## config.mk

```make
export PLATFORM = ihp-sg13g2
export DESIGN_NAME = gnrc_stream_arb_mux
export DESIGN_NICKNAME = d
export VERILOG_FILES = /design/src/rtl/gnrc_stream_arb_mux.sv
export SDC_FILE = /design/constraint.sdc
export NUM_CORES = 1
export LEC_CHECK = 0
export ABC_AREA = 1
export BUFFER_PORTS_ARGS = -buffer_cell sg13g2_buf_2
export CORE_AREA = 20 20 83 86
export DETAILED_ROUTE_END_ITERATION = 10
export DIE_AREA = 0 0 103 106
export PLACE_DENSITY = 0.4
export SETUP_SLACK_MARGIN = 0.5
export SLEW_MARGIN = 10
export SYNTH_ARGS = -nofsm -noshare
export SYNTH_HDL_FRONTEND = slang
export SYNTH_SLANG_ARGS = --single-unit
```

## constraint.sdc

```tcl
create_clock -name clk_i -period 0.8 [get_ports clk_i]
set_input_delay 0.12 -clock clk_i [delete_from_list [all_inputs] [get_ports clk_i]]
set_output_delay 0.12 -clock clk_i [all_outputs]
set_load 0.01 [all_outputs]
```

## src/rtl/gnrc_stream_arb_mux.sv

```systemverilog
// Round-robin N:1 stream merge with a registered output stage and source tagging.
// Define GNRC_STREAM_ARB_MUX_PKT_LOCK_EN to hold each grant until the packet's last beat.
module gnrc_stream_arb_mux #(
    parameter int  N     = 2,
    parameter type DTYPE = logic,
    parameter int  AW    = (N > 1) ? $clog2(N) : 1
) (
    input  logic             clk_i,
    input  logic             rst_i,
    input  DTYPE [N-1:0]     data_i,
    input  logic [N-1:0]     valid_i,
    input  logic [N-1:0]     last_i,
    output logic [N-1:0]     ready_o,
    output DTYPE             data_o,
    output logic             valid_o,
    output logic             last_o,
    output logic [AW-1:0]    src_o,
    input  logic             ready_i
);

    logic [AW-1:0] r_ptr;
    logic          r_valid;
    logic          r_last;
    logic [AW-1:0] r_src;
    DTYPE          r_data;

    logic [AW-1:0] w_arb_idx;
    logic          w_arb_hit;
    logic          w_locked;
    logic [AW-1:0] w_lock_idx;
    logic [AW-1:0] w_gidx;
    logic          w_gvalid;
    logic          w_load_ok;
    logic          w_accept;
    logic          w_last_sel;
    logic          w_ptr_adv;
    logic [AW-1:0] w_ptr_inc;

    // Descending scan so the candidate closest to r_ptr (in rotating order) wins.
    always_comb begin
        logic [AW-1:0] idx;
        idx       = '0;
        w_arb_idx = r_ptr;
        w_arb_hit = 1'b0;
        for (int k = N - 1; k >= 0; k--) begin
            idx = AW'((int'(r_ptr) + k) % N);
            if (valid_i[idx]) begin
                w_arb_hit = 1'b1;
                w_arb_idx = idx;
            end
        end
    end

    assign w_gidx     = w_locked ? w_lock_idx : w_arb_idx;
    assign w_gvalid   = (w_locked | w_arb_hit) & ~rst_i;
    assign w_load_ok  = ~r_valid | ready_i;
    assign w_last_sel = last_i[w_gidx];
    assign w_accept   = |(ready_o & valid_i);
    assign w_ptr_inc  = (w_gidx == AW'(N - 1)) ? '0 : w_gidx + AW'(1);

    generate
        for (genvar gi = 0; gi < N; gi++) begin : g_ready
            assign ready_o[gi] = w_gvalid & w_load_ok & (w_gidx == AW'(gi));
        end
    endgenerate

`ifdef GNRC_STREAM_ARB_MUX_PKT_LOCK_EN
    typedef enum logic {ST_ARB, ST_LOCKED} state_t;

    state_t        r_state;
    state_t        w_state_next;
    logic [AW-1:0] r_lidx;
    logic [AW-1:0] w_lidx_next;

    always_ff @(posedge clk_i) begin
        if (rst_i) begin
            r_state <= ST_ARB;
            r_lidx  <= '0;
        end else begin
            r_state <= w_state_next;
            r_lidx  <= w_lidx_next;
        end
    end

    always_comb begin
        w_state_next = r_state;
        w_lidx_next  = r_lidx;
        case (r_state)
            ST_ARB: begin
                if (w_accept && !w_last_sel) begin
                    w_state_next = ST_LOCKED;
                    w_lidx_next  = w_gidx;
                end
            end
            ST_LOCKED: begin
                if (w_accept && w_last_sel) begin
                    w_state_next = ST_ARB;
                end
            end
            default: w_state_next = ST_ARB;
        endcase
    end

    assign w_locked   = (r_state == ST_LOCKED);
    assign w_lock_idx = r_lidx;
    assign w_ptr_adv  = w_accept & w_last_sel;
`else
    assign w_locked   = 1'b0;
    assign w_lock_idx = '0;
    assign w_ptr_adv  = w_accept;
`endif

    always_ff @(posedge clk_i) begin
        if (rst_i) begin
            r_ptr <= '0;
        end else if (w_ptr_adv) begin
            r_ptr <= w_ptr_inc;
        end
    end

    // A pop with a simultaneous accept reloads; a pop alone only clears valid.
    always_ff @(posedge clk_i) begin
        if (rst_i) begin
            r_valid <= 1'b0;
            r_last  <= 1'b0;
            r_src   <= '0;
            r_data  <= '0;
        end else if (w_accept) begin
            r_valid <= 1'b1;
            r_last  <= w_last_sel;
            r_src   <= w_gidx;
            r_data  <= data_i[w_gidx];
        end else if (ready_i) begin
            r_valid <= 1'b0;
        end
    end

    assign data_o  = r_data;
    assign valid_o = r_valid;
    assign last_o  = r_last;
    assign src_o   = r_src;

endmodule

```

## ihp-sg13g2_excerpts/config.mk

```make
# Some lines of ihp-sg13g2/config.mk
# A value set with ?= is a default, which the design's own settings replace.
export DONT_USE_CELLS += \
sg13g2_lgcp_1 \
sg13g2_sighold \
sg13g2_slgcp_1 \
sg13g2_dfrbp_2
export IO_PLACER_V ?= Metal2
export IO_PLACER_H ?= Metal3
export MIN_ROUTING_LAYER    ?= Metal2
export MAX_ROUTING_LAYER    ?= Metal5
```

## ihp-sg13g2_excerpts/tech.lef

```lef
# Some lines of ihp-sg13g2/lef/sg13g2_tech.lef
LAYER Metal1
  TYPE ROUTING ;
  DIRECTION HORIZONTAL ;
  PITCH 0.42 ;
  WIDTH 0.16 ;
END Metal1
LAYER Metal2
  TYPE ROUTING ;
  DIRECTION VERTICAL ;
  PITCH 0.48 ;
  WIDTH 0.20 ;
END Metal2
LAYER Metal3
  TYPE ROUTING ;
  DIRECTION HORIZONTAL ;
  PITCH 0.42 ;
  WIDTH 0.20 ;
END Metal3
LAYER Metal4
  TYPE ROUTING ;
  DIRECTION VERTICAL ;
  PITCH 0.48 ;
  WIDTH 0.20 ;
END Metal4
LAYER Metal5
  TYPE ROUTING ;
  DIRECTION HORIZONTAL ;
  PITCH 0.42 ;
  WIDTH 0.20 ;
END Metal5
# Some lines of ihp-sg13g2/lef/sg13g2_stdcell.lef
SITE CoreSite
  CLASS CORE ;
  SIZE 0.48 BY 3.78 ;
END CoreSite
```

## ihp-sg13g2_excerpts/setRC.tcl

```tcl
# Some lines of ihp-sg13g2/setRC.tcl
# Resistance in kohm and capacitance in pF, per um of wire. Final timing uses extracted values instead.
set_layer_rc -layer Metal2 -resistance 2.53519E-03 -capacitance 1.69121E-04
set_layer_rc -layer Metal3 -resistance 1.54329E-03 -capacitance 1.82832E-04
set_layer_rc -layer Metal4 -resistance 6.31424E-04 -capacitance 1.66454E-04
set_layer_rc -layer Metal5 -resistance 6.84051E-04 -capacitance 8.57431E-05
set_wire_rc -signal -resistance 2.07259E-03 -capacitance 1.73072E-04
set_wire_rc -clock -resistance 2.48603E-03 -capacitance 1.44812E-04
```

## ihp-sg13g2_excerpts/cells.lib

```liberty
/* Parts of the Liberty data used for synthesis and timing (excerpt, values as in the source).
   Cells: for some kinds of gate, the type with the most total area after synthesis (run 1). Some
   cells of the worst setup path after synthesis (run 1) are included. Delay tables are given for
   some arcs of that path, cut to the rows and columns near its slews and loads. The other tables
   are samples, cut to their first index points. Other cells, attributes and tables are omitted. */
/* ihp-sg13g2/lib/sg13g2_stdcell_typ_1p20V_25C.lib */
library (sg13g2_stdcell_typ_1p20V_25C) {
  delay_model : table_lookup;
  capacitive_load_unit (1,pf);
  leakage_power_unit : "1pW";
  time_unit : "1ns";
  voltage_unit : "1V";
  input_threshold_pct_fall : 50;
  input_threshold_pct_rise : 50;
  nom_temperature : 25;
  nom_voltage : 1.2;
  output_threshold_pct_fall : 50;
  output_threshold_pct_rise : 50;
  slew_lower_threshold_pct_fall : 20;
  slew_lower_threshold_pct_rise : 20;
  slew_upper_threshold_pct_fall : 80;
  slew_upper_threshold_pct_rise : 80;
  operating_conditions (sg13g2_stdcell_typ_1p20V_25C) {
    process : 1;
    temperature : 25;
    voltage : 1.2;
  }
  power_lut_template (POWER_7x7ds1) {
    variable_1 : input_transition_time;
    variable_2 : total_output_net_capacitance;
  }
  lu_table_template (TIMING_DELAY_7x7ds1) {
    variable_1 : input_net_transition;
    variable_2 : total_output_net_capacitance;
  }
  power_lut_template (passive_POWER_7x1ds1) {
    variable_1 : input_transition_time;
  }
  cell (sg13g2_a21oi_1) {
    area : 9.072;
    cell_leakage_power : 114.477;
    pin (Y) {
      direction : "output";
      function : "!((A1*A2)+B1)";
    }
    pin (A1) {
      direction : "input";
      capacitance : 0.00301392;
    }
    pin (A2) {
      direction : "input";
      capacitance : 0.00304949;
    }
    pin (B1) {
      direction : "input";
      capacitance : 0.00287829;
    }
  }
  cell (sg13g2_dfrbpq_1) {
    area : 48.9888;
    cell_leakage_power : 510.516;
    pin (Q) {
      direction : "output";
      function : "IQ";
      timing () {
        related_pin : "CLK";
        timing_sense : non_unate;
        timing_type : rising_edge;
        cell_fall (TIMING_DELAY_7x7ds1) {
          index_1 ("0.0186, 0.0966, 0.174");
          index_2 ("0.001, 0.0234, 0.039");
          values ( \
            "0.154285, 0.209118, 0.243731", \
            "0.191894, 0.246853, 0.281603", \
            "0.217177, 0.272107, 0.306819" \
          );
        }
      }
    }
    pin (CLK) {
      direction : "input";
      capacitance : 0.00276968;
      internal_power () {
        rise_power (passive_POWER_7x1ds1) {
          index_1 ("0.0186, 0.0966");
          values ( \
            "0.0110468, 0.0106605" \
          );
        }
      }
    }
    pin (D) {
      direction : "input";
      capacitance : 0.00141962;
    }
    pin (RESET_B) {
      direction : "input";
      capacitance : 0.00508666;
    }
    ff (IQ,IQN) {
      clear : "RESET_B'";
      clocked_on : "CLK";
      next_state : "D";
    }
  }
  cell (sg13g2_inv_2) {
    area : 7.2576;
    cell_leakage_power : 125.956;
    pin (Y) {
      direction : "output";
      function : "!(A)";
    }
    pin (A) {
      direction : "input";
      capacitance : 0.00567488;
    }
  }
  cell (sg13g2_nand2_1) {
    area : 7.2576;
    cell_leakage_power : 81.2456;
    pin (Y) {
      direction : "output";
      function : "!(A*B)";
      internal_power () {
        related_pin : "B";
        rise_power (POWER_7x7ds1) {
          index_1 ("0.0186, 0.0966, 0.174");
          index_2 ("0.001, 0.0234, 0.039");
          values ( \
            "0.00191815, 0.00206323, 0.00203896", \
            "0.00176814, 0.00192937, 0.00193448", \
            "0.00188254, 0.00186873, 0.00190522" \
          );
        }
      }
    }
    pin (A) {
      direction : "input";
      capacitance : 0.00288593;
    }
    pin (B) {
      direction : "input";
      capacitance : 0.00297812;
    }
  }
  cell (sg13g2_nand3_1) {
    area : 9.072;
    pin (Y) {
      direction : "output";
      function : "!(A*B*C)";
      timing () {
        related_pin : "B";
        timing_sense : negative_unate;
        timing_type : combinational;
        cell_fall (TIMING_DELAY_7x7ds1) {
          index_1 ("0.0186, 0.0966");
          index_2 ("0.001, 0.0234");
          values ( \
            "0.0533148, 0.188643", \
            "0.0793009, 0.223065" \
          );
        }
      }
    }
    pin (A) {
      direction : "input";
      capacitance : 0.00287977;
    }
    pin (B) {
      direction : "input";
      capacitance : 0.00300949;
    }
    pin (C) {
      direction : "input";
      capacitance : 0.00297917;
    }
  }
  cell (sg13g2_nor2b_1) {
    area : 9.072;
    pin (Y) {
      direction : "output";
      function : "!(A+!B_N)";
      timing () {
        related_pin : "A";
        timing_sense : negative_unate;
        timing_type : combinational;
        cell_rise (TIMING_DELAY_7x7ds1) {
          index_1 ("0.0186, 0.0966");
          index_2 ("0.001, 0.0234");
          values ( \
            "0.035322, 0.168088", \
            "0.0582541, 0.20336" \
          );
        }
      }
    }
    pin (A) {
      direction : "input";
      capacitance : 0.00292348;
    }
    pin (B_N) {
      direction : "input";
      capacitance : 0.00226593;
    }
  }
  cell (sg13g2_nor3_1) {
    area : 9.072;
    pin (Y) {
      direction : "output";
      function : "!(A+B+C)";
      timing () {
        related_pin : "C";
        timing_sense : negative_unate;
        timing_type : combinational;
        cell_rise (TIMING_DELAY_7x7ds1) {
          index_1 ("0.0966, 0.174, 0.3294");
          index_2 ("0.001, 0.0234");
          values ( \
            "0.079928, 0.28532", \
            "0.0963977, 0.315647", \
            "0.11943, 0.375461" \
          );
        }
      }
    }
    pin (A) {
      direction : "input";
      capacitance : 0.00301098;
    }
    pin (B) {
      direction : "input";
      capacitance : 0.00302226;
    }
    pin (C) {
      direction : "input";
      capacitance : 0.00289876;
    }
  }
}
```

# After elaboration in Yosys (flattened, before gate mapping)
# Index checks and enable logic that the tools add are counted.
# Widths: inputs -> output; s select.
# totals
regBits	5
inputBits	9
elab_cells	36
# classes
add_sub_neg	2
order_cmp	3
muxes	15
n_bitwise	9
reduce_logical	2
# ops
operator	n
$mux 1	15
$lt 1x2->1 const B	3
$and 1x1->1	4
$not 1->1	3
$add 1x1->1 const B	2
$and 2x2->2	1
$reduce_bool 2->1	1
$reduce_or 2->1	1
$or 1x1->1	1

# Longest topological paths before layout
# Gate-level depths: netlist (run 1).
# logic_depth
word_depth	11
mapped_depth	7

# Least setup slack after synthesis (run 1)
# Ideal clock, no wire load.
# synth_path
path_kind	reg2reg
from	register r_valid (netlist: valid_o)
to	register r_data (netlist: data_o)
setup_ps	120
arrival_ps	630
slack_ps	49
path_stages_with_launch	6
n_path_buf	0
cell_sequence	dfrbpq_1 -> nand2_2 -> nand3_1 -> nor3_1 -> nor2_1 -> nor2b_1
# synth_via
elab_chain_cells	6
elab_cells_between_ends	7
cone_classes	6 x bitwise; 1 x reduce/logical
# synth_rtl
item	line	rtl
start: declaration	22	logic r_valid;
start signal: assignment	124	r_valid <= 1'b0;
start signal: assignment	129	r_valid <= 1'b1;
start signal: assignment	134	r_valid <= 1'b0;
$not 1->1 (*)	56	assign w_load_ok = ~r_valid | ready_i;
$or 1x1->1 (*)	56	
$and 1x1->1 (*)	63	assign ready_o[gi] = w_gvalid & w_load_ok & (w_gidx == AW'(gi));
$and 1x1->1	63	
$and 2x2->2 (*)	58	assign w_accept = |(ready_o & valid_i);
$reduce_or 2->1 (*)	58	
end signal: assignment	132	r_data <= data_i[w_gidx];
end: declaration	25	DTYPE r_data;
# Mark *: on every way between the ends. The rest lies on a longest branch, timed or not.
# A chain may end at the register's enable or synchronous reset.

# Worst setup path after layout (run 1)
# layout_path
from	register r_valid (netlist: valid_o)
to	register r_valid (netlist: valid_o)
# layout_via
elab_chain_cells	7
elab_cells_between_ends	9
cone_classes	1 x mux; 6 x bitwise; 2 x reduce/logical
# layout_rtl
item	line
$not 1->1 (*)	56
$or 1x1->1 (*)	56
$and 1x1->1 (*)	63
$and 1x1->1	63
$and 2x2->2 (*)	58
$reduce_or 2->1 (*)	58
$mux 1 / $reduce_bool 2->1 (equally long branches)	-
# Marks and branches as above.

# Cells and area after synthesis (run 1), for the excerpt's cell types
# synth_cell_usage
cell_type	n	total_area_um2
dfrbpq_1	5	244.9
nand2_1	10	72.6
a21oi_1	4	36.3
inv_2	4	29.0
nand3_1	3	27.2
nor2b_1	1	9.1
nor3_1	1	9.1
other types (8)	13	110.7
all cells	41	538.9

# Cell delays on the worst setup path before layout (run 1)
# Ideal clock, no wire load.
# synth_launch
path_kind	reg2reg
launch_clock_arrival_ns	0.0000
# synth_path_arcs
cell_type	arc	edges	in_slew_ns	fanout	load_cap_pF	cell_delay_ns
dfrbpq_1	CLK->Q	rise->fall	0.0000	3	0.0185	0.1881
nand2_2	B->Y	fall->rise	0.0646	2	0.0062	0.0476
nand3_1	B->Y	rise->fall	0.0348	6	0.0200	0.1748
nor3_1	C->Y	fall->rise	0.1844	1	0.0030	0.1178
nor2_1	A->Y	rise->fall	0.1033	1	0.0028	0.0588
nor2b_1	A->Y	fall->rise	0.0363	1	0.0014	0.0430
# synth_capture
arrival_ns	0.6302
t_required_ns	0.6796
slack_ns	0.0494

==> results of run 1 <==
[Yosys cell counts]
cell      number
inv_2          4
a21oi_1        4
nor3_1         1
tiehi          1
nand2_1       10
inv_4          1
inv_1          3
nand2b_2       1
nand2_2        1
o21ai_1        2
dfrbpq_1       5
nand2b_1       2
nor2b_1        1
nand3_1        3
nor2_1         2
[how the worst min path moves through the flow]
stage,start,end,cells after the start
final,last_i[1],last_o,3
after global routing,rst_i,valid_o,3
after CTS,rst_i,valid_o,3
after detailed placement,valid_o,valid_o,2
after global placement,src_o,src_o,2
after floorplan,rst_i,src_o,1
[per-stage QoR]
step	total power, µW	cells	hold WS, ps	setup WS [ps]	setup TNS, ps
final	698	89	205	-75.6	-185
after detailed placement	483	68	298	27.9	0
after CTS	678	87	207	-41.2	-77.5
after floorplan	426	45	173	73.9	0
after global placement	482	68	294	31.1	0
after global routing	733	89	206	-131	-521
[worst max-delay path, delay by kind of cell, from the launching register on]
kind / cells / cell delay [ps]
AND/OR/NAND/NOR: 1 / 50
buffers and inverters: 7 / 450
flip-flops: 1 / 190
AO/OA/AOI/OAI: 1 / 60
[power groups by stage]
stage / Sequential, µW / Combinational (µW) / Clock, µW
2_1_floorplan: 380 / 46.4 / 0
3_3_place_gp: 378 / 104 / 0
3_5_place_dp: 378 / 105 / 0
4_1_cts: 378 / 150 / 150
5_1_grt: 380 / 192 / 161
6_report: 378 / 176 / 144
[what timing repair did]
action                     4_1_cts  5_1_grt
pin swaps                        3        6
setup endpoints to repair       11       11
resized for setup               11       12
setup buffers                   15        2
[cells by family after synthesis]
| logic type | Yosys count |
|---|---|
| AND/OR/NAND/NOR | 21 |
| buffers and inverters | 8 |
| AO/OA/AOI/OAI | 6 |
| other | 1 |
| flip-flops | 5 |
[layer usage]
| layer | track usage | vias up | wire length (µm) |
|---|---|---|---|
| Metal2 | 0.0469 | 139 | 855 |
| Metal5 | 0 | - | 0 |
| Metal1 | - | 221 | - |
| Metal4 | 0 | 0 | 18 |
| Metal3 | 0.0388 | 2 | 698 |
[registers in the layout, summed over array words and instances (netlist names)]
| signal | cells |
|---|---|
| src_o | 1 |
| last_o | 1 |
| valid_o | 1 |
| r_ptr | 1 |
| data_o | 1 |
[layout make-up]
type	count	area [µm²]
repair buffers	40	437
multi-input cells	27	263
inverters	8	63.5
flip-flops and latches	5	254
tie cells	5	36.3
clock buffers	3	27.2
clock inverters	1	5.44
fillers	280	2690
==> results.toml, run 1 <==
[status]
status = "finished, violations left"
failed_checks = "negative setup slack"

[worst_setup_path]
crit_required_ps = 820
crit_path_frequent_cell = "buf_1"
worst-path-max-fanout = 2
critPathCaptureType = "flip-flop"
startpoint_type = "flip-flop"
r2r-start = "valid_o"
setup.worst_path.end = "valid_o"
crit_type = "reg2reg"
r2r_slack_ps = -80
slowest_delay_ps = 190
crit_arrival_ps = 890
crit_chain = "nand2_2 -> buf_1 -> buf_1 -> buf_2 -> buf_2 -> buf_2 -> buf_1 -> buf_1 -> a21oi_1"
r2r_cells = 9
r2r_end = "valid_o"
critPathLaunch = "valid_o"
crit_slowest_cell = "dfrbpq_2"

[cells_and_area]
mostFrequentLayoutCell = "buf_1"
drive_gt1_frac = 0.517
layout.nets = 99
syn_to_final_growth_pct = 102
layout_common_cells = "18 x buf_1, 17 x buf_2, 7 x nand2_1, 7 x buf_8"
finish.utilization = 0.288
diodes = 0
finalInstanceArea_um2 = 1090

[sta]
tightest_slew_ps = 78.9
drv_slew = 0
fin_crit_ps = 876
skew_ps = 5.21
hold_violations = 0
drv_fanout = 0
fmaxAchievable_mhz = 1140
setup_violations = 4
finalWorstSetupSlack_ps = -75.6
maxSlewHeadroom = 0.969
period_share = 1.09
rsz0062_at_grt = "yes"

[floorplanning]
rows = 16
die_w_um = 103
num_io_pins = 15
die_h_um = 106
coreArea_um2 = 3770
tap_cells = 0
start_util = 0.143
dieArea_um2 = 10900

[grt]
antenna_found_initial = 0
grt_overflow = 0
grt_usage = 0.0212
grt_start_max_net_pins = 5
first_global_vias = 395
grt_first_pass_wirelength_um = 2340

[synthesis]
synth-seq-cells = 5
synthXorXnorAreaFrac = 0
yosys.area.top_type = "dfrbpq_1"
synth_comb_area_leader = "simple AND/OR/NAND/NOR gates"
seq_area_frac_synth = 0.455
synth_compound_area_frac = 0.101
synthMuxAreaShare = 0
synthSimpleGateAreaFrac = 0.327
syn-instance-count = 41
ys_top_cells_by_area = "dfrbpq_1 45%, nand2_1 13%, a21oi_1 6.7%"
yosysTopAreaCellShare = 0.455
yosys_warnings = 1
synth_cell_type_count = 15
syn_area_per_cell_um2 = 13.1
syn_area_um2 = 539

[pwr]
switching_share = 0.209
ir_drop_mv = 2.80
power_density_nw_per_um2 = 642
p_leak_uw = 0.173
p_clk_frac = 0.206
switching_power_uw = 146
seqPwrFrac = 0.542
p_int_uw = 552
comb_power_share = 0.252

[cts]
cts.sinks = 5
cts_tree = "built"
cts_hold_buf = 0
clk_latency_ps = 140
cts_inserted_buffers = 3
clkSlewWorstSetupHoldPaths_ps = 40
clockBufferDepth = 2
cts_max_level = 1
root_buffer = "buf_2"

[drt]
drtIter0Drc = 18
ant_nets = 0
wl_per_cell_um = 17.7
dr.pass1.iters = 4
route.detailed.drc = 0
vias = 362
wl_um = 1570
vias_per_cell = 4.07

[place]
dp_hpwl_um = 1140
port_buffers = 14
place_congestion = 0.489
placed_area_um2 = 780

[min_path]
hold_path.class = "in2reg"

[job]
maxCapViolCount = 0
No activity file was read; power rests on OpenSTA's default activity.
==> inputs of run 2 (changes only) <==
--- a/config.mk
+++ b/config.mk
@@ -5,7 +5,6 @@
 export SDC_FILE = /design/constraint.sdc
 export NUM_CORES = 1
 export LEC_CHECK = 0
-export ABC_AREA = 1
 export BUFFER_PORTS_ARGS = -buffer_cell sg13g2_buf_2
 export CORE_AREA = 20 20 83 86
 export DETAILED_ROUTE_END_ITERATION = 10
==> run 2 against run 1 <==
The run still ends with negative setup slack unresolved. Critical endpoint is now ready_o[1]. Highest routed layer is now Metal3. Combinational power decreased by 28%. Power fell by 8.0%. Synthesized cell count shrank 15%. Sequential power fell by 2%.
==> results.toml, run 2 <==
[status]
status = "finished, violations left"
failed_checks = "negative setup slack"

[cts]
cts_hold_buf = 0
cts_inserted_buffers = 3
clk_latency_ps = 140
cts.sinks = 5
cts_tree = "built"
root_buffer = "buf_2"
clockBufferDepth = 2
cts_max_level = 1
clkSlewWorstSetupHoldPaths_ps = 40

[synthesis]
synth_flop_cell = "dfrbpq_1"
yosysTopAreaCellShare = 0.481
ys_top_cells_by_area = "dfrbpq_1 48%, a21oi_1 8.9%, a22oi_1 6.4%"
syn_area_um2 = 510
yosys.area.top_type = "dfrbpq_1"
synth-seq-cells = 5
yosys_warnings = 1
synth_cell_type_count = 15
synthTopCellsByCount = "5 x a21oi_1, 5 x dfrbpq_1, 5 x inv_1"
syn-instance-count = 35
syn_area_per_cell_um2 = 14.6
seq_area_frac_synth = 0.481

[sta]
tightest_slew_ps = 155
hold_violations = 0
whs_ps = 172
fin_tns_setup_ps = -4.23
drv_slew = 0
drv_fanout = 0
skew_ps = 3.26
maxSlewHeadroom = 0.938
period_share = 1.01
finalWorstSetupSlack_ps = -4.23
fmaxAchievable_mhz = 1240
setup_violations = 1
rsz0062_at_grt = "yes"
fin_crit_ps = 804

[place]
port_buffers = 14
pre_cts_ws_ps = 63.7
placed_area_um2 = 699
dp_hpwl_um = 1090
place_congestion = 0.508

[worst_setup_path]
r2r_slack_ps = 20
worst-path-max-fanout = 4
crit_required_ps = 680
critPathCaptureType = "output port"
r2r-start = "r_ptr"
crit_arrival_ps = 680
critPathLaunch = "r_ptr"
r2r_cells = 5
r2r_end = "last_o"
crit_type = "reg2out"
startpoint_type = "flip-flop"

[min_path]
hold_start = "last_i[1]"
whs_path_depth = 3
hold_path_end = "last_o"
hold_path.class = "in2reg"

[drt]
vias_per_cell = 4.69
ant_nets = 0
wl_per_cell_um = 20.3
route.detailed.drc = 0
wl_um = 1440
dr.pass1.iters = 3
drtIter0Drc = 15
vias = 333

[floorplanning]
die_w_um = 103
rows = 16
coreArea_um2 = 3770
start_util = 0.135
dieArea_um2 = 10900
tap_cells = 0
die_h_um = 106
num_io_pins = 15

[grt]
antenna_found_initial = 0
grt_overflow = 0
grt_first_pass_wirelength_um = 2210
first_global_vias = 361
grt_usage = 0.0203
grt_start_max_net_pins = 8

[pwr]
ir_drop_mv = 2.85
p_leak_uw = 0.182
switching_power_uw = 129
p_clk_frac = 0.225
switching_share = 0.201
comb_power_share = 0.197
power_density_nw_per_um2 = 725
seqPwrFrac = 0.578
p_int_uw = 513

[cells_and_area]
syn_to_final_growth_pct = 73.7
layout_common_cells = "15 x buf_2, 12 x buf_1, 5 x inv_1, 5 x tiehi"
multi_input_area_um2 = 245
area.sequential_um2 = 252
mostFrequentLayoutCell = "buf_2"
layout.nets = 81
nFillCells = 286
finish.utilization = 0.235
drive_gt1_frac = 0.394
finalInstanceArea_um2 = 885
diodes = 0

[job]
maxCapViolCount = 0
## run 2: cell types whose count changed in the layout (fill, tap and decap cells not counted), sizes merged
cell    delta
a221oi     +1
a22oi      +3
nor3       -1
a21oi      +1
nand4      +1
nand2b     +1
buf       -12
and3       +1
nand2     -10
nand3      -2
inv        -3
nor2       +2
## run 2: per-stage QoR
step                power, µW  cells
global placement          461     56
floorplan                 414     39
finish                    642     71
global route              679     71
detailed placement        462     56
CTS                       635     67
## run 2: layer usage
metal,wire (µm),track usage
Metal2,662,0.0395
Metal3,776,0.0411
Metal4,0,0
Metal5,0,0
## run 2: layout make-up
class	instances	area share
Clock buffer	3	0.0307
Clock inverter	1	0.00615
Inverter	5	0.0328
Multi-Input combinational cell	24	0.277
Sequential cell	5	0.285
Tie cell	5	0.0410
Timing Repair Buffer	28	0.328
## run 2: power groups by stage
stage                     clock, µW  combinational, µW  sequential, µW
after CTS                       150                113             371
after global routing            168                140             371
after floorplan                   0               38.6             376
after global placement            0               88.1             373
final                           145                127             371
after detailed placement          0               88.4             373
## run 2: cell families after synthesis
logic type | synth area share
compound gates | 0.217
buf+inv | 0.0534
flops | 0.481
other cells | 0.0142
simple gates | 0.235
## run 2: critical path, cell delays in order (launching register included)
cell      delay [ps]
dfrbpq_2         200
nand2b_1          80
nand3_1          110
nor2_2            60
buf_2             90
## run 2: how the worst max path moves through the flow
stage                      end  slack (ps)  depth (start not counted)
floorplan               data_o         150                          4
global placement        data_o          60                          5
detailed placement      data_o          60                          5
CTS                 ready_o[1]         -20                          4
global route        ready_o[1]         -70                          4
finish              ready_o[1]          -4                          4
## run 2: repair_timing
action	4_1_cts	5_1_grt
setup endpoints to repair	11	11
setup buffers	7	4
pin swaps	2	3
gates resized for setup	3	6
gates cloned	0	0
==> inputs of run 3 (changes only) <==
--- a/config.mk
+++ b/config.mk
@@ -5,11 +5,12 @@
 export SDC_FILE = /design/constraint.sdc
 export NUM_CORES = 1
 export LEC_CHECK = 0
+export ABC_AREA = 1
 export BUFFER_PORTS_ARGS = -buffer_cell sg13g2_buf_2
 export CORE_AREA = 20 20 83 86
 export DETAILED_ROUTE_END_ITERATION = 10
 export DIE_AREA = 0 0 103 106
-export PLACE_DENSITY = 0.4
+export PLACE_DENSITY = 0.41
 export SETUP_SLACK_MARGIN = 0.5
 export SLEW_MARGIN = 10
 export SYNTH_ARGS = -nofsm -noshare
==> run 3 against run 2 <==
The flow still finishes with violations (negative setup slack). Worst hold slack better by 15 ps. Via count grew 0.30%. Final area increased by 15%. Largest power group unchanged. Clock skew barely moved. Critical path type unchanged. Non-clock buffer count rose by 5. First-iteration DRC count increased by 6.7%.
==> results.toml, run 3 (synthesized netlist as in run 1, its figures left out) <==
[status]
status = "finished, violations left"
failed_checks = "negative setup slack"

[min_path]
hold_start = "last_i[1]"
hold_path.class = "in2reg"
whs_path_depth = 3
hold_path_end = "last_o"

[grt]
grt_overflow = 0
antenna_found_initial = 0
grt_usage = 0.0208
grt_start_max_net_pins = 5
grt_first_pass_wirelength_um = 2290
first_global_vias = 380

[cells_and_area]
mostFrequentLayoutCell = "buf_1"
nFillCells = 278
layout_common_cells = "15 x buf_1, 14 x buf_2, 7 x nand2_2, 6 x buf_8"
drive_gt1_frac = 0.524
finish.utilization = 0.270
area.sequential_um2 = 254
layout.nets = 92
diodes = 0
fin_cells = 82
syn_to_final_growth_pct = 88.9
multi_input_area_um2 = 269

[worst_setup_path]
startpoint_type = "flip-flop"
r2r_end = "data_o"
r2r-start = "r_ptr"
crit_type = "reg2out"
crit_chain = "nand2b_1 -> nand2_2 -> nand2b_2 -> inv_2 -> buf_8"
crit_slowest_cell = "dfrbpq_2"
crit_arrival_ps = 720
critPathCaptureType = "output port"
r2r_cells = 6
crit_required_ps = 680
slowest_delay_ps = 210
worst-path-max-fanout = 4
r2r_slack_ps = 30

[pwr]
switching_share = 0.208
p_int_uw = 541
seqPwrFrac = 0.554
p_leak_uw = 0.176
p_clk_frac = 0.209
switching_power_uw = 143
ir_drop_mv = 6.99
power_density_nw_per_um2 = 672
comb_power_share = 0.237

[sta]
period_share = 1.05
tightest_slew_ps = 114
fmaxAchievable_mhz = 1190
finalWorstSetupSlack_ps = -41.1
maxSlewHeadroom = 0.955
drv_slew = 0
setup_violations = 1
skew_ps = 3.36
fin_crit_ps = 841
rsz0062_at_grt = "yes"
fin_tns_setup_ps = -41.1
drv_fanout = 0
hold_violations = 0

[drt]
wl_um = 1450
wl_per_cell_um = 17.7
wl_metal4_um = 0
topRoutingLayerUsed = "Metal3"
dr.pass1.iters = 2
ant_nets = 0
drtIter0Drc = 16
wl_metal2_um = 789
wl_metal3_um = 664
route.detailed.drc = 0
vias = 334
vias_per_cell = 4.07

[place]
port_buffers = 14
pre_cts_ws_ps = -3.79
dp.cells = 67
place_congestion = 0.492

[cts]
cts_hold_buf = 0
clkSlewWorstSetupHoldPaths_ps = 40
cts.sinks = 5
cts_tree = "built"
cts_max_level = 1
cts_inserted_buffers = 3
clockBufferDepth = 2
clk_latency_ps = 140
root_buffer = "buf_2"

[floorplanning]
start_util = 0.143
rows = 16
tap_cells = 0
num_io_pins = 15
dieArea_um2 = 10900
coreArea_um2 = 3770
die_w_um = 103
die_h_um = 106

[job]
maxCapViolCount = 0
## run 3: cell count changes in the layout (fill, tap and decap cells not counted), sizes merged
cell	change
nand3	+2
inv	+3
buf	+5
and3	-1
nand2b	-1
a221oi	-1
a22oi	-3
nand4	-1
nand2	+10
a21oi	-1
nor2	-2
nor3	+1
## run 3: layout make-up
cell class,instances,share of cell area
multi-input cells,27,0.264
flip-flops and latches,5,0.250
clock inverters,1,0.00535
repair buffers,33,0.358
tie cells,5,0.0357
clock buffers,3,0.0267
inverters,8,0.0606
## run 3: timing repair
item,4_1_cts,5_1_grt
gates resized for setup,13,6
setup endpoints to repair,11,11
setup buffers,10,1
pin swaps,0,3
## run 3: metrics by stage
step	hold WS [ps]	total power (µW)	instance area, µm²
floorplan	173	426	581
global placement	290	480	773
detailed placement	295	481	773
CTS	182	672	965
global route	195	718	1020
finish	187	684	1020
## run 3: layer usage
layer,vias up,global-route usage
Metal3,0,0.0362
Metal2,128,0.0487
Metal5,-,0
Metal4,0,0
Metal1,206,-
## run 3: worst max path at each step
stage	slack (ps)	endpoint	startpoint	cells after the start
CTS	-50	ready_o[1]	r_ptr	5
global route	-90	ready_o[1]	r_ptr	5
global placement	10	ready_o[1]	r_ptr	6
finish	-40	ready_o[1]	r_ptr	5
floorplan	70	data_o	valid_o	5
detailed placement	-4	ready_o[1]	r_ptr	6
## run 3: power by group through the flow
stage / Clock, µW / Sequential, µW / Combinational (µW)
6_report: 143 / 379 / 162
2_1_floorplan: 0 / 380 / 46.4
3_3_place_gp: 0 / 378 / 103
3_5_place_dp: 0 / 379 / 103
5_1_grt: 160 / 380 / 178
4_1_cts: 148 / 379 / 145
## run 3: critical path: cells and delay by family (launching register included)
kind	cells	cell delay, ps
simple gates	3	260
buf+inv	2	110
flops	1	210
